==> config.mk <==
export PLATFORM = ihp-sg13g2
export DESIGN_NAME = fb_sprite_blitter
export DESIGN_NICKNAME = d
export VERILOG_FILES = /design/src/rtl/fb_pkg.sv /design/src/rtl/fb_addr_calc.sv /design/src/rtl/fb_sprite_blitter.sv
export SDC_FILE = /design/constraint.sdc
export NUM_CORES = 1
export LEC_CHECK = 0
export ABC_AREA = 1
export ABC_CLOCK_PERIOD_IN_PS = 2740
export BUFFER_PORTS_ARGS = -buffer_cell sg13g2_buf_2
export CAP_MARGIN = 5
export CORE_MARGIN = 20
export CORE_UTILIZATION = 45
export DETAILED_ROUTE_END_ITERATION = 12
export HOLD_SLACK_MARGIN = 0.12
export PLACE_DENSITY = 0.68
export RECOVER_POWER = 50
export SETUP_SLACK_MARGIN = 0.4
export SLEW_MARGIN = 20
export SYNTH_ARGS = -nofsm -noshare
export SYNTH_HDL_FRONTEND = slang
export SYNTH_SLANG_ARGS = --single-unit
==> constraint.sdc <==
create_clock -name Clk -period 2.74 [get_ports Clk]
set_input_delay 0.137 -clock Clk [delete_from_list [all_inputs] [get_ports Clk]]
set_output_delay 0.137 -clock Clk [all_outputs]
set_load 0.02 [all_outputs]
==> src/rtl/fb_pkg.sv <==
// fb_pkg: framebuffer geometry, pixel and address types, and blitter states.
package fb_pkg;
  localparam int FB_W = 240;
  localparam int FB_H = 160;
  localparam int FB_ADDR_W = 19;
  localparam int PIX_W = 24;
  typedef logic [PIX_W-1:0] pixel_t;
  typedef logic [FB_ADDR_W-1:0] fb_addr_t;
  localparam pixel_t KEY_COLOR = 24'hFF00FF;
  typedef enum logic [1:0] {IDLE, RUN, DRAIN, DONE} blit_state_t;
endpackage

==> src/rtl/fb_addr_calc.sv <==
// fb_addr_calc: row-major framebuffer address and on-screen flag for a pixel coordinate.
module fb_addr_calc
  import fb_pkg::*;
(
  input  logic [10:0] dx,
  input  logic [10:0] dy,
  output fb_addr_t    addr,
  output logic        on_screen
);
  assign addr = fb_addr_t'(dy) * fb_addr_t'(FB_W) + fb_addr_t'(dx);
  assign on_screen = dx < 11'(FB_W) && dy < 11'(FB_H);
endmodule

==> src/rtl/fb_sprite_blitter.sv <==
// fb_sprite_blitter: copies one sprite frame from character RAM into the framebuffer, skipping key-colour and off-screen pixels.
// Defining FB_BLIT_HFLIP_EN adds the hflip input for horizontally mirrored copies.
module fb_sprite_blitter
  import fb_pkg::*;
#(
  parameter int SPR_W = 16,
  parameter int SPR_H = 16
) (
  input  logic       Clk,
  input  logic       Reset_n,
  input  logic       start,
  input  logic [9:0] posX,
  input  logic [9:0] posY,
  input  logic [1:0] playerDir,
`ifdef FB_BLIT_HFLIP_EN
  input  logic       hflip,
`endif
  output logic       busy,
  output logic       done,
  output fb_addr_t   Charread_address,
  input  pixel_t     Chardata_Out,
  output fb_addr_t   FBwrite_address,
  output pixel_t     FBdata_In,
  output logic       FBwe
);
  localparam int XW = $clog2(SPR_W);
  localparam int YW = $clog2(SPR_H);
  blit_state_t state, next;
  logic [XW-1:0] sx, col;
  logic [YW-1:0] sy;
  logic [9:0] px, py;
  logic [1:0] dir;
  logic wv, on_screen, last, x_wrap;
  logic [10:0] wdx, wdy;
  fb_addr_t waddr, hold_addr;
  pixel_t hold_data;
  assign x_wrap = sx == XW'(SPR_W-1);
  assign last = x_wrap && sy == YW'(SPR_H-1);
  always_ff @(posedge Clk or negedge Reset_n)
    if (!Reset_n) state <= IDLE;
    else state <= next;
  always_comb begin
    next = state;
    next = state == IDLE  ? (start ? RUN : IDLE) :
           state == RUN   ? (last ? DRAIN : RUN) :
           state == DRAIN ? DONE : IDLE;
  end
  always_ff @(posedge Clk or negedge Reset_n)
    if (!Reset_n) begin
      sx <= '0;
      sy <= '0;
      px <= '0;
      py <= '0;
      dir <= '0;
      wv <= 1'b0;
      wdx <= '0;
      wdy <= '0;
      hold_addr <= '0;
      hold_data <= '0;
    end else begin
      if (state == IDLE && start) begin
        sx <= '0;
        sy <= '0;
        px <= posX;
        py <= posY;
        dir <= playerDir;
      end else if (state == RUN) begin
        sx <= x_wrap ? '0 : sx + 1'b1;
        if (x_wrap) sy <= sy + 1'b1;
      end
      wv <= state == RUN;
      wdx <= {1'b0, px} + 11'(sx);
      wdy <= {1'b0, py} + 11'(sy);
      if (FBwe) begin
        hold_addr <= waddr;
        hold_data <= Chardata_Out;
      end
    end
`ifdef FB_BLIT_HFLIP_EN
  logic hf;
  always_ff @(posedge Clk or negedge Reset_n)
    if (!Reset_n) hf <= 1'b0;
    else if (state == IDLE && start) hf <= hflip;
  assign col = hf ? XW'(SPR_W-1) - sx : sx;
`else
  assign col = sx;
`endif
  fb_addr_calc u_addr (.dx(wdx), .dy(wdy), .addr(waddr), .on_screen(on_screen));
  assign Charread_address = state == RUN ? fb_addr_t'(dir) * fb_addr_t'(SPR_W*SPR_H) +
                            fb_addr_t'(sy) * fb_addr_t'(SPR_W) + fb_addr_t'(col) : '0;
  assign busy = state != IDLE;
  assign done = state == DONE;
  // Outputs hold the last written pixel when idle so the write port never toggles needlessly.
  assign FBwe = wv && on_screen && Chardata_Out != KEY_COLOR;
  assign FBwrite_address = FBwe ? waddr : hold_addr;
  assign FBdata_In = FBwe ? Chardata_Out : hold_data;
endmodule
Word level (Yosys, flattened, before mapping). Cells that the tools add are included.

Output and inout bits: 65. Register bits after elaboration: 98. Word-level logic and storage cells: 51. Bits of input ports: 49.

$mul: 1. Equal/unequal tests: 6. Magnitude comparators: 2. Add/subtract/negate cells: 7. Muxes and demuxes: 14. Reductions and logical operators: 10.

Operators by type and width (number): 24-bit 2-to-1 mux (1); 4-bit 2-to-1 mux (6); 24-bit != test, second input constant (1); 10-bit by 4-bit adder with 11-bit output (2); 11-bit by 8-bit < comparator with 1-bit output, second input constant (2); 19-bit by 11-bit adder with 19-bit output (1); 19-bit 2-to-1 mux (1); 11-bit by 4-bit multiplier with 15-bit output, second input constant (1); 11-bit by 4-bit adder with 12-bit output (1); 12-bit 2-to-1 mux (1); 10-bit by 8-bit adder with 11-bit output (1); 4-bit by 1-bit adder with 4-bit output, second input constant (2); 4-bit == test, second input constant (2); 2-bit 2-to-1 mux (4); 2-bit nonzero test (3); 1-bit logical AND (5); 2-bit == test, second input constant (2); 2-bit by 1-bit == test with 1-bit output, second input constant (1); 2-bit logical NOT (1); 2-bit AND reduction (1); 1-bit 2-to-1 mux (1).

Logic depth before layout (Yosys ltp). Gate-level depths: netlist of the first run.

Depth after elaboration: 5. Depth in mapped cells: 26. Gate-level depth less buffers: 26.

Cells and area by module. A second synthesis of the first run with hierarchy kept.

Cell total of the unflattened synthesis: 609. Area total of the unflattened synthesis: 9863.0 um^2.

By module, submodules not included: fb_sprite_blitter (cells each 347, seq. area each 4800.9 um^2, times used 1, area an instance 7430.0 um^2); fb_addr_calc (cells each 262, seq. area each 0.0 um^2, times used 1, area an instance 2433.1 um^2).

Worst setup path after synthesis of the first run. OpenSTA, ideal clock, no wires.

Path type: register to register. Start: register wdy[3]. End: register hold_addr[14]. Setup time: 138 ps. Period minus slack after synthesis: 1985 ps. Buffers on the path: 1. Slack: 755 ps. Arrival: 1847 ps. Required time: 2602 ps. Cell stages (with the launch flop): 20. Cell sequence: dfrbpq_1 buf_16 xnor2_1 xnor2_1 xnor2_1 xnor2_1 xnor2_1 nor2_1 nor2_2 xnor2_1 xnor2_1 nand2_2 nand2_2 nand2_2 nor2_2 nand2_2 nor2_1 nor2_1 nand2_1 nand2_2.

Cells in the longest elaborated chain, start to end: 5. Elaborated cells on any way between the ends: 7. Classes of those cells: add/sub: 1; mul: 1; order compare: 1; mux: 1; reduce/logical: 3.

Ends and longest elaborated chain: from (decl) (RTL line fb_sprite_blitter.sv:34) `logic [10:0] wdx, wdy;`; from (signal assigned) (RTL line fb_sprite_blitter.sv:73) `wdy <= {1'b0, py} + 11'(sy);`; branches (longest 4 deep; another with 19-bit by 11-bit adder with 19-bit output); 19-bit 2-to-1 mux (*); named net FBwrite_address[14] (RTL line fb_sprite_blitter.sv:22) `output fb_addr_t FBwrite_address,`; to (signal assigned) (RTL line fb_sprite_blitter.sv:75) `hold_addr <= waddr;`; to (decl) (RTL line fb_sprite_blitter.sv:35) `fb_addr_t waddr, hold_addr;`.

Mark *: on every way through the listed nets, which the timed path passes. A chain may end at the register's enable or synchronous reset.

Final worst setup path of the first run.
Start: register wdy[3]. End: output FBwrite_address[15].

Cells in the longest elaborated chain, start to end: 5. Elaborated cells on any way between the ends: 7. Classes of those cells: add/sub: 1; mul: 1; order compare: 1; mux: 1; reduce/logical: 3.

Ends and longest elaborated chain (RTL line): branches (longest 4 deep; another with 19-bit by 11-bit adder with 19-bit output); 19-bit 2-to-1 mux (*); to (decl) (fb_sprite_blitter.sv:22).

Mark *: on every way between the ends.

==> reports/summary.md, run 1 <==
The die footprint is 33,800 sq um, and the number of nets with antenna violations after routing is 0. In the synthesized netlist, the number of instances is 556. The tools report the max-fanout violation count as 1. The clock tree buffer depth came out at 2. The number of gates on the worst path with buffers counted is 23.

The total count of hold-check failures in the final report came out at 0. The clock buffer count from CTS is 17, and the number of nets in the layout is 823. The tools report the initial cell density of the core as 0.464. Class of the worst hold path: register to register. Among the stages of the critical path, the cell type that occurs most often is sg13g2_nand2_2.

Setup violations remaining at the end of the flow were counted as 0. The slowest library cell on the worst path was sg13g2_dfrbpq_2. STA classifies the critical path startpoint as a register. The total overflow left after global routing is 0.

The initial antenna violation count was 0. The residual DRC count was 0; the power share of the combinational group was 0.040. After the first detailed-routing iteration, the DRC count stood at 150.

Placer's final routability congestion estimate: 0.569. The share of total power consumed by net switching was 0.149; the worst setup skew after layout was 11.2 ps. The number of clock sinks came out at 98. A synthesized cell averages 16.7 sq um.

The standard-cell row count is 37, and the die boundary width is 184 microns. The top cell types in the final layout, fill and taps aside, are sg13g2_buf_2 (99), sg13g2_dfrbpq_1 (93), sg13g2_inv_1 (80), sg13g2_nand2_1 (68), sg13g2_buf_1 (65). The worst-case headroom to the max-slew limit was 0.885; the final HPWL from detailed placement was 13,100 microns. After detailed routing, the number of vias per cell comes to 5.30. The global-route wire length before repair was 27,100 microns. The distinct cell type count after synthesis is 29.

The area of the placeable core came out at 20,100 sq um. The tools report the endpoint kind of the worst setup timing path as a primary output. The final count of pins violating max slew came out at 0. The number of buffer cells added on primary ports came out at 104. The net switching power is 0.499 mW, and the maximum number of pins on one net before global-route repair is 17. Detailed routing inserted a total of 4,165 vias. Together, buffers and inverters on the worst path number 3.

The number of H-tree levels was 4. The worst hold path cell count is 1. The routed wire length was 17,400 microns.

The floorplan die height is 184 microns, and the portion of the post-synthesis area used by sequential elements is 0.516. Setup repair after global routing could not meet its margin everywhere. The number of register bits inferred by synthesis is 98, and the post-route setup TNS is 0 ps. The number of maximum-capacitance constraint violations was 0.

The type of the worst setup path is register to primary output. The final period utilization is 0.886. For the total power, the log shows 3.35 mW. The kind of cell with the highest combined delay along the critical path is simple AND/OR/NAND/NOR gates. Internal power comes to 2.85 mW. Tap insertion was completed with 0 tapcells.

After detailed routing, the average wire length per cell comes to 22.1 microns. The checks that failed: fanout limit. For this design the static power due to leakage is 588 nW. The ratio of cells with drive above 1 in the final layout was 0.209; the worst-path maximum fanout was 5. Combined global-route utilization of all metal layers: 0.0704.

After clock tree synthesis, the clock-pin slew on the worst setup and hold paths is 30 ps. The run gives 4 as the number of detailed-route iterations in the first pass. The buffer cell driving the clock tree root is sg13g2_buf_8. The via count of the first global-routing pass came out at 4,237. During I/O placement, the number of pins put on the boundary was 114. The power share of the clock group came out at 0.396. For the pin with the worst max-slew slack, the measured transition is 288 ps.

Walking the worst path, the cells encountered are buf_1 -> inv_1 -> nand2_1 -> nand2_1 -> nand2_2 -> nand3_1 -> nand2_2 -> nand2_1 -> a21oi_2 -> nor2_1 -> nor2_2 -> xnor2_1 -> xnor2_1 -> nand2_2 -> nand2_2 -> nand2_2 -> nor2_2 -> nand2_2 -> nor2_2 -> nor2_2 -> nand2_2 -> nand2_2 -> buf_8. The largest single stage delay on the critical path is 210 ps. The cell area after synthesis is 9310 sq um. The flow ran to the end, but the final reports show violations.

In this run the power density over the cells is 274 nW/um^2. The post-route minimum period is 2430 ps, and the required time at the endpoint of the critical path is 2600 ps. The peak supply drop was 3.89 mV. The tools report the total inserted antenna cells as 0.

Leaving out fill and tap cells, the most frequent cell in the layout is sg13g2_buf_2. TritonCTS built the clock tree. For the register share of total power, the log shows 0.564. The highest clock rate was 0.412 GHz; the signed area change from the synthesized netlist to the final layout was 31.4%. The arrival time at the worst endpoint was 2290 ps. Total of warnings raised by yosys: 1. In the synthesized netlist the dominant register cell turns out to be sg13g2_dfrbpq_1. The fill cell total of the finished layout was 1,005; the worst reg-to-reg path cell count was 21. The clock latency reported for the late side of the worst-skew pair was 300 ps.
## kinds of logic (layout without fill, tap and decap cells)
kind of cell	Yosys count	in the layout	synth area share
buffers and inverters	91	313	0.0710
other	1	9	0.000780
xor gates and xnor gates	73	73	0.114
muxes	30	30	0.0585
DFF	98	98	0.516
AOI/OAI and AO/OA	72	72	0.0729
and+or+nand+nor	191	191	0.167
## power by group through the flow
stage | combinational (mW) | clock, mW | sequential, mW
2_1_floorplan | 0.0308 | 0 | 1.90
3_3_place_gp | 0.0909 | 0 | 1.90
3_5_place_dp | 0.0926 | 0 | 1.90
4_1_cts | 0.135 | 1.35 | 1.89
5_1_grt | 0.146 | 1.41 | 1.89
6_report | 0.135 | 1.32 | 1.89
## metrics by stage
step / area, sq um / instances / hold slack, ps / utilization / setup slack (ps)
global placement: 10200 / 673 / 264 / 0.509 / 618
finish: 12200 / 786 / 273 / 0.609 / 312
CTS: 12100 / 777 / 277 / 0.604 / 358
global route: 12200 / 786 / 277 / 0.609 / 88.7
detailed placement: 10200 / 673 / 273 / 0.509 / 513
floorplan: 9360 / 564 / 234 / - / 755
## layer usage
layer	wire length, microns	global-route usage
Metal3	7720	0.110
Metal2	9440	0.180
Metal5	7	0
Metal4	235	0.000134
## final timing paths
path	slack, ps	start	endpoint
setup / recovery	310	wdy[3]	FBwrite_address[15]
min in group asynchronous	530	Reset_n	py[7]
hold reg to reg	270	px[7]	wdx[7]
setup reg to reg	680	wdy[3]	hold_addr[12]
max in group asynchronous	1430	Reset_n	hold_data[9]
hold / removal	270	px[7]	wdx[7]
## synthesized netlist by cell type (5+ instances only)
library cell | instances | area share
sg13g2_nand2_2 | 11 | 0.013
sg13g2_nand4_1 | 5 | 0.0058
sg13g2_xnor2_1 | 48 | 0.075
sg13g2_buf_8 | 5 | 0.013
sg13g2_a21oi_1 | 30 | 0.029
sg13g2_nand2_1 | 83 | 0.065
sg13g2_nor2_1 | 42 | 0.033
sg13g2_inv_1 | 66 | 0.039
sg13g2_nor2b_1 | 16 | 0.016
sg13g2_o21ai_1 | 36 | 0.035
sg13g2_buf_1 | 18 | 0.014
sg13g2_xor2_1 | 25 | 0.039
sg13g2_mux2_1 | 30 | 0.058
sg13g2_nand2b_1 | 7 | 0.0068
sg13g2_dfrbpq_1 | 98 | 0.52
sg13g2_nand3_1 | 9 | 0.0088
## flip-flops by register name (all words and copies together) (netlist names)
| signal | cells |
|---|---|
| hold_data | 24 |
| hold_addr | 19 |
| wdx | 11 |
| wdy | 11 |
| px | 10 |
| py | 10 |
| col | 4 |
| sy | 4 |
| dir | 2 |
| state | 2 |
| wv | 1 |
## cell type report
type | count | area, sq um | area share
repair buffers | 215 | 2220 | 0.182
inverters | 67 | 367 | 0.0300
multi-input cells | 366 | 3940 | 0.322
clock inverters | 14 | 76.2 | 0.00623
flip-flops and latches | 98 | 4810 | 0.393
tie cells | 9 | 65.3 | 0.00534
clock buffers | 17 | 749 | 0.0613
## what timing repair did
item                                    4_1_cts  5_1_grt
gates resized for setup                      26        7
setup buffers                                25        9
endpoints found under the setup margin        4        8
gates cloned                                  0        0
pin swaps                                    27       18
endpoints found under the hold margin        52        0
hold buffers                                 48        0
Note: power is estimated with default switching activity, not from simulation.
==> run 2: changes to the inputs <==
Settings changed: MAX_ROUTING_LAYER from default to Metal4, PLACE_DENSITY 0.68 to 0.76, RECOVER_POWER 50 to default.
==> run 2 against run 1 <==
Compared with the run above: design area grew 1.0%; largest power group unchanged; the flow still finishes with violations (fanout limit); wire length up 2.7%; worst hold slack worse by 1.2 ps; sequential cell count did not move; highest routed layer is now Metal4; critical path depth is 1 lower; critical path type unchanged; critical endpoint is now FBwrite_address[8]; fmax is 0.89% lower; sequential share of layout area decreased by 0.39 points; power fell by 0.30%; non-clock buffer count grew 8; sequential power barely moved.
==> reports/summary.md, run 2 (same netlist as run 1, synthesis figures left out) <==
For the standard-cell row count, the log shows 37 (unchanged). The tools report the total count of hold-check failures in the final report as 0 (unchanged). Worst reg-to-reg setup slack: 560 ps (was 680 ps). The worst setup skew after layout was 7.96 ps (was 11.2 ps). The floorplan die height was 184 microns (unchanged); the initial antenna violation count was 0 (unchanged). The flip-flop count of the largest register, all copies and words added was 24 (unchanged). The flow ran to the end, but the final reports show violations. The register with the most flip-flops was hold_data (unchanged).

For the clock tree buffer depth, the log shows 2 (unchanged). The final HPWL from detailed placement is 13,000 microns (was 13,100 microns), and the number of maximum-capacitance constraint violations is 0 (unchanged). Average vias per placed instance: 5.40 (was 5.30). The power share of the combinational group is 0.041 (was 0.040). The peak supply drop was 2.43 mV (was 3.89 mV). The run gives 0.566 (was 0.564) as the register share of total power.

Global-route wire length before repair: 27,700 microns (was 27,100 microns). The number of clock sinks was 98 (unchanged); the residual DRC count was 0 (unchanged). The logs give 0.0990 (was 0.0704) for the combined global-route utilization of all metal layers and 9370 microns (was 9440 microns) for the routed length on Metal2. The total global routing overflow is 0 (unchanged). For the clock buffer count from CTS, the log shows 17 (unchanged).

The cell repeated most along the worst path is sg13g2_buf_1 (was sg13g2_nand2_2). The area of the placeable core was 20,100 sq um (unchanged). The final period utilization is 0.894 (was 0.886).

The type of the worst setup path is register to primary output (unchanged). The length of routed Metal3 wiring came out at 7950 microns (was 7720 microns). Clock latency reported for the late side of the worst-skew pair: 290 ps (was 300 ps). The die boundary width is 184 microns (unchanged).

The tools report the capture point of the worst reg-to-reg path as hold_addr[12] (unchanged). For the total number of tap cells, the log shows 0 (unchanged). The initial cell density of the core was 0.464 (unchanged).

The arrival time at the worst endpoint is 2310 ps (was 2290 ps). For the maximum number of pins on one net before global-route repair, the log shows 17 (unchanged). The run gives 291 ps (was 312 ps) as the minimum setup slack in the final design. The tools report the die footprint as 33,800 sq um (unchanged). The class of the worst hold path was register to register (unchanged). The ratio of cells with drive above 1 in the final layout works out to 0.222 (was 0.209). For the net switching power, the log shows 0.490 mW (was 0.499 mW). The number of detailed-route iterations in the first pass came out at 4 (unchanged).

The tools report the via count as 4,286 (was 4,165). The internal power is 2.85 mW (about the same). Setup repair after global routing could not meet its margin everywhere.

The worst-path maximum fanout is 5 (unchanged), and the signed area change from the synthesized netlist to the final layout is 32.7% (was 31.4%). The buffer cell driving the clock tree root is sg13g2_buf_8 (unchanged). The logs give 2600 ps (about the same) for the required time at the endpoint of the critical path and 477 ps (was 513 ps) for the worst slack at placement. Leading registers by flop count: hold_data (24), hold_addr (19) (unchanged). The tools report the worst hold margin as 272 ps (was 273 ps). The worst-case headroom to the max-slew limit is 0.899 (was 0.885), and the share of total power consumed by net switching is 0.147 (was 0.149). Violated checks: fanout limit (unchanged).

Startpoint type of the worst setup path: a register (unchanged). The run gives 0 (unchanged) as the count of endpoints failing setup in the final report. The stage delay of the slowest cell on the critical path came out at 230 ps (was 210 ps).

Power density over the cells: 270 nW/um^2 (was 274 nW/um^2). The number of nets with antenna violations after routing was 0 (unchanged); the worst hold path cell count was 1 (unchanged). Slowest library cell on the worst path: sg13g2_dfrbpq_2 (unchanged). The highest clock rate is 0.408 GHz (was 0.412 GHz). The tools report the beginning of the worst register-to-register path as wdy[2] (was wdy[3]). Cells along the critical path: inv_4 -> nand2_2 -> nand3_1 -> buf_2 -> nand3_1 -> nand3_1 -> nand2_2 -> nand2b_1 -> nand2_2 -> xnor2_1 -> nand2_2 -> buf_2 -> buf_2 -> buf_1 -> buf_1 -> buf_1 -> buf_1 -> buf_1 -> nand2b_1 -> xor2_1 -> a21oi_2 -> buf_8 (was buf_1 -> inv_1 -> nand2_1 -> nand2_1 -> nand2_2 -> nand3_1 -> nand2_2 -> nand2_1 -> a21oi_2 -> nor2_1 -> nor2_2 -> xnor2_1 -> xnor2_1 -> nand2_2 -> nand2_2 -> nand2_2 -> nor2_2 -> nand2_2 -> nor2_2 -> nor2_2 -> nand2_2 -> nand2_2 -> buf_8).

The number of buffer cells added on primary ports was 104 (unchanged). The leakage power figure was 587 nW (was 588 nW). The tools report the routed length on Metal4 as 553 microns (was 235 microns).

Violation count after the first detailed-route iteration: 229 (was 150). Number of H-tree levels: 4 (unchanged). The tools report the routed wire length as 17,900 microns (was 17,400 microns). The commonest non-fill, non-tap cell in the layout was sg13g2_buf_2 (unchanged). Top library cells by usage in the layout, fill and taps aside: sg13g2_buf_2 (105), sg13g2_dfrbpq_1 (93), sg13g2_inv_1 (80), sg13g2_nand2_1 (66), sg13g2_buf_1 (65) (was sg13g2_buf_2 (99), sg13g2_dfrbpq_1 (93), sg13g2_inv_1 (80), sg13g2_nand2_1 (68), sg13g2_buf_1 (65)). The worst reg-to-reg path cell count was 23 (was 21); the max-fanout violation count was 1 (unchanged). The run gives 0 (unchanged) as the final count of pins violating max slew. The launch point of the worst hold path is hold_addr[16] (was px[7]). The wire length per cell was 22.5 microns (was 22.1 microns); the power share of the clock group was 0.393 (was 0.396). The transition time of the tightest slew-check pin came out at 253 ps (was 288 ps). The logs give 114 (unchanged) for the number of top-level pins and 3.34 mW (was 3.35 mW) for the total power.

The total inserted antenna cells is 0 (unchanged). The tools report the capture endpoint of the worst hold path as hold_addr[16] (was wdx[7]). The logs give 0.678 (was 0.569) for the placer's final routability congestion estimate and 831 (was 823) for the number of nets in the layout. The post-route setup TNS is 0 ps (unchanged), and the clock-pin transition on the worst setup and hold timing paths is 30 ps (about the same).

The post-route minimum period works out to 2450 ps (was 2430 ps). The endpoint kind of the worst setup timing path is a primary output (unchanged). The tools report the via count of the first global-routing pass as 4,417 (was 4,237).

TritonCTS built the clock tree.
run 2: cell types whose count changed in the layout (fill, tap and decap cells not counted), sizes merged:
cell	change
buf	+8
run 2: metrics by stage:
| step | std cells | util | instance area, sq um |
|---|---|---|---|
| floorplan | 564 | - | 9360 |
| global route | 794 | 0.615 | 12400 |
| finish | 794 | 0.615 | 12400 |
| detailed placement | 674 | 0.510 | 10200 |
| global placement | 674 | 0.510 | 10200 |
| CTS | 780 | 0.606 | 12200 |
run 2: per-layer routing:
| layer | up-vias | GRT usage | share of wire |
|---|---|---|---|
| Metal2 | 1892 | 0.182 | 0.52 |
| Metal4 | 0 | 0 | 0.031 |
| Metal3 | 106 | 0.112 | 0.44 |
| Metal1 | 2288 | - | - |
| Metal5 | - | - | 0 |
run 2: worst max-delay path by stage:
stage,from,end,slack [ps],cells after the start
after floorplan,wdy[3],hold_addr[14],750,19
after global placement,wdy[3],FBwrite_address[14],610,19
after detailed placement,wdy[3],FBwrite_address[14],480,19
after CTS,wdy[2],FBwrite_address[14],360,19
after global routing,wdy[2],FBwrite_address[14],60,20
final,wdy[2],FBwrite_address[8],290,22
run 2: critical path: cells and delay by family, from the launching register on:
kind / cells / cell delay (ps)
AOI/OAI and AO/OA: 1 / 110
xor gates and xnor gates: 2 / 260
buffers and inverters: 10 / 730
DFF: 1 / 230
and+or+nand+nor: 9 / 680
run 2: layout make-up:
class,count,area [sq um]
fill,996,7720
multi-input combinational,366,3950
inverter,67,370
clock buffer,17,749
timing repair buffer,223,2330
tie,9,65.3
clock inverter,14,76.2
sequential,98,4810
run 2: power by group through the flow:
stage                     Clock [mW]  Sequential [mW]  Combinational [mW]
final                           1.31             1.89               0.137
after global routing            1.39             1.89               0.147
after CTS                       1.34             1.89               0.135
after detailed placement           0             1.90              0.0930
after global placement             0             1.90              0.0904
after floorplan                    0             1.90              0.0308
run 2: timing repair:
item / 4_1_cts / 5_1_grt
setup endpoints to repair: 4 / 28
endpoints found under the hold margin: 49 / 0
setup buffers: 27 / 14
pin swaps: 19 / 13
gates resized for setup: 27 / 16
hold buffers: 48 / 0
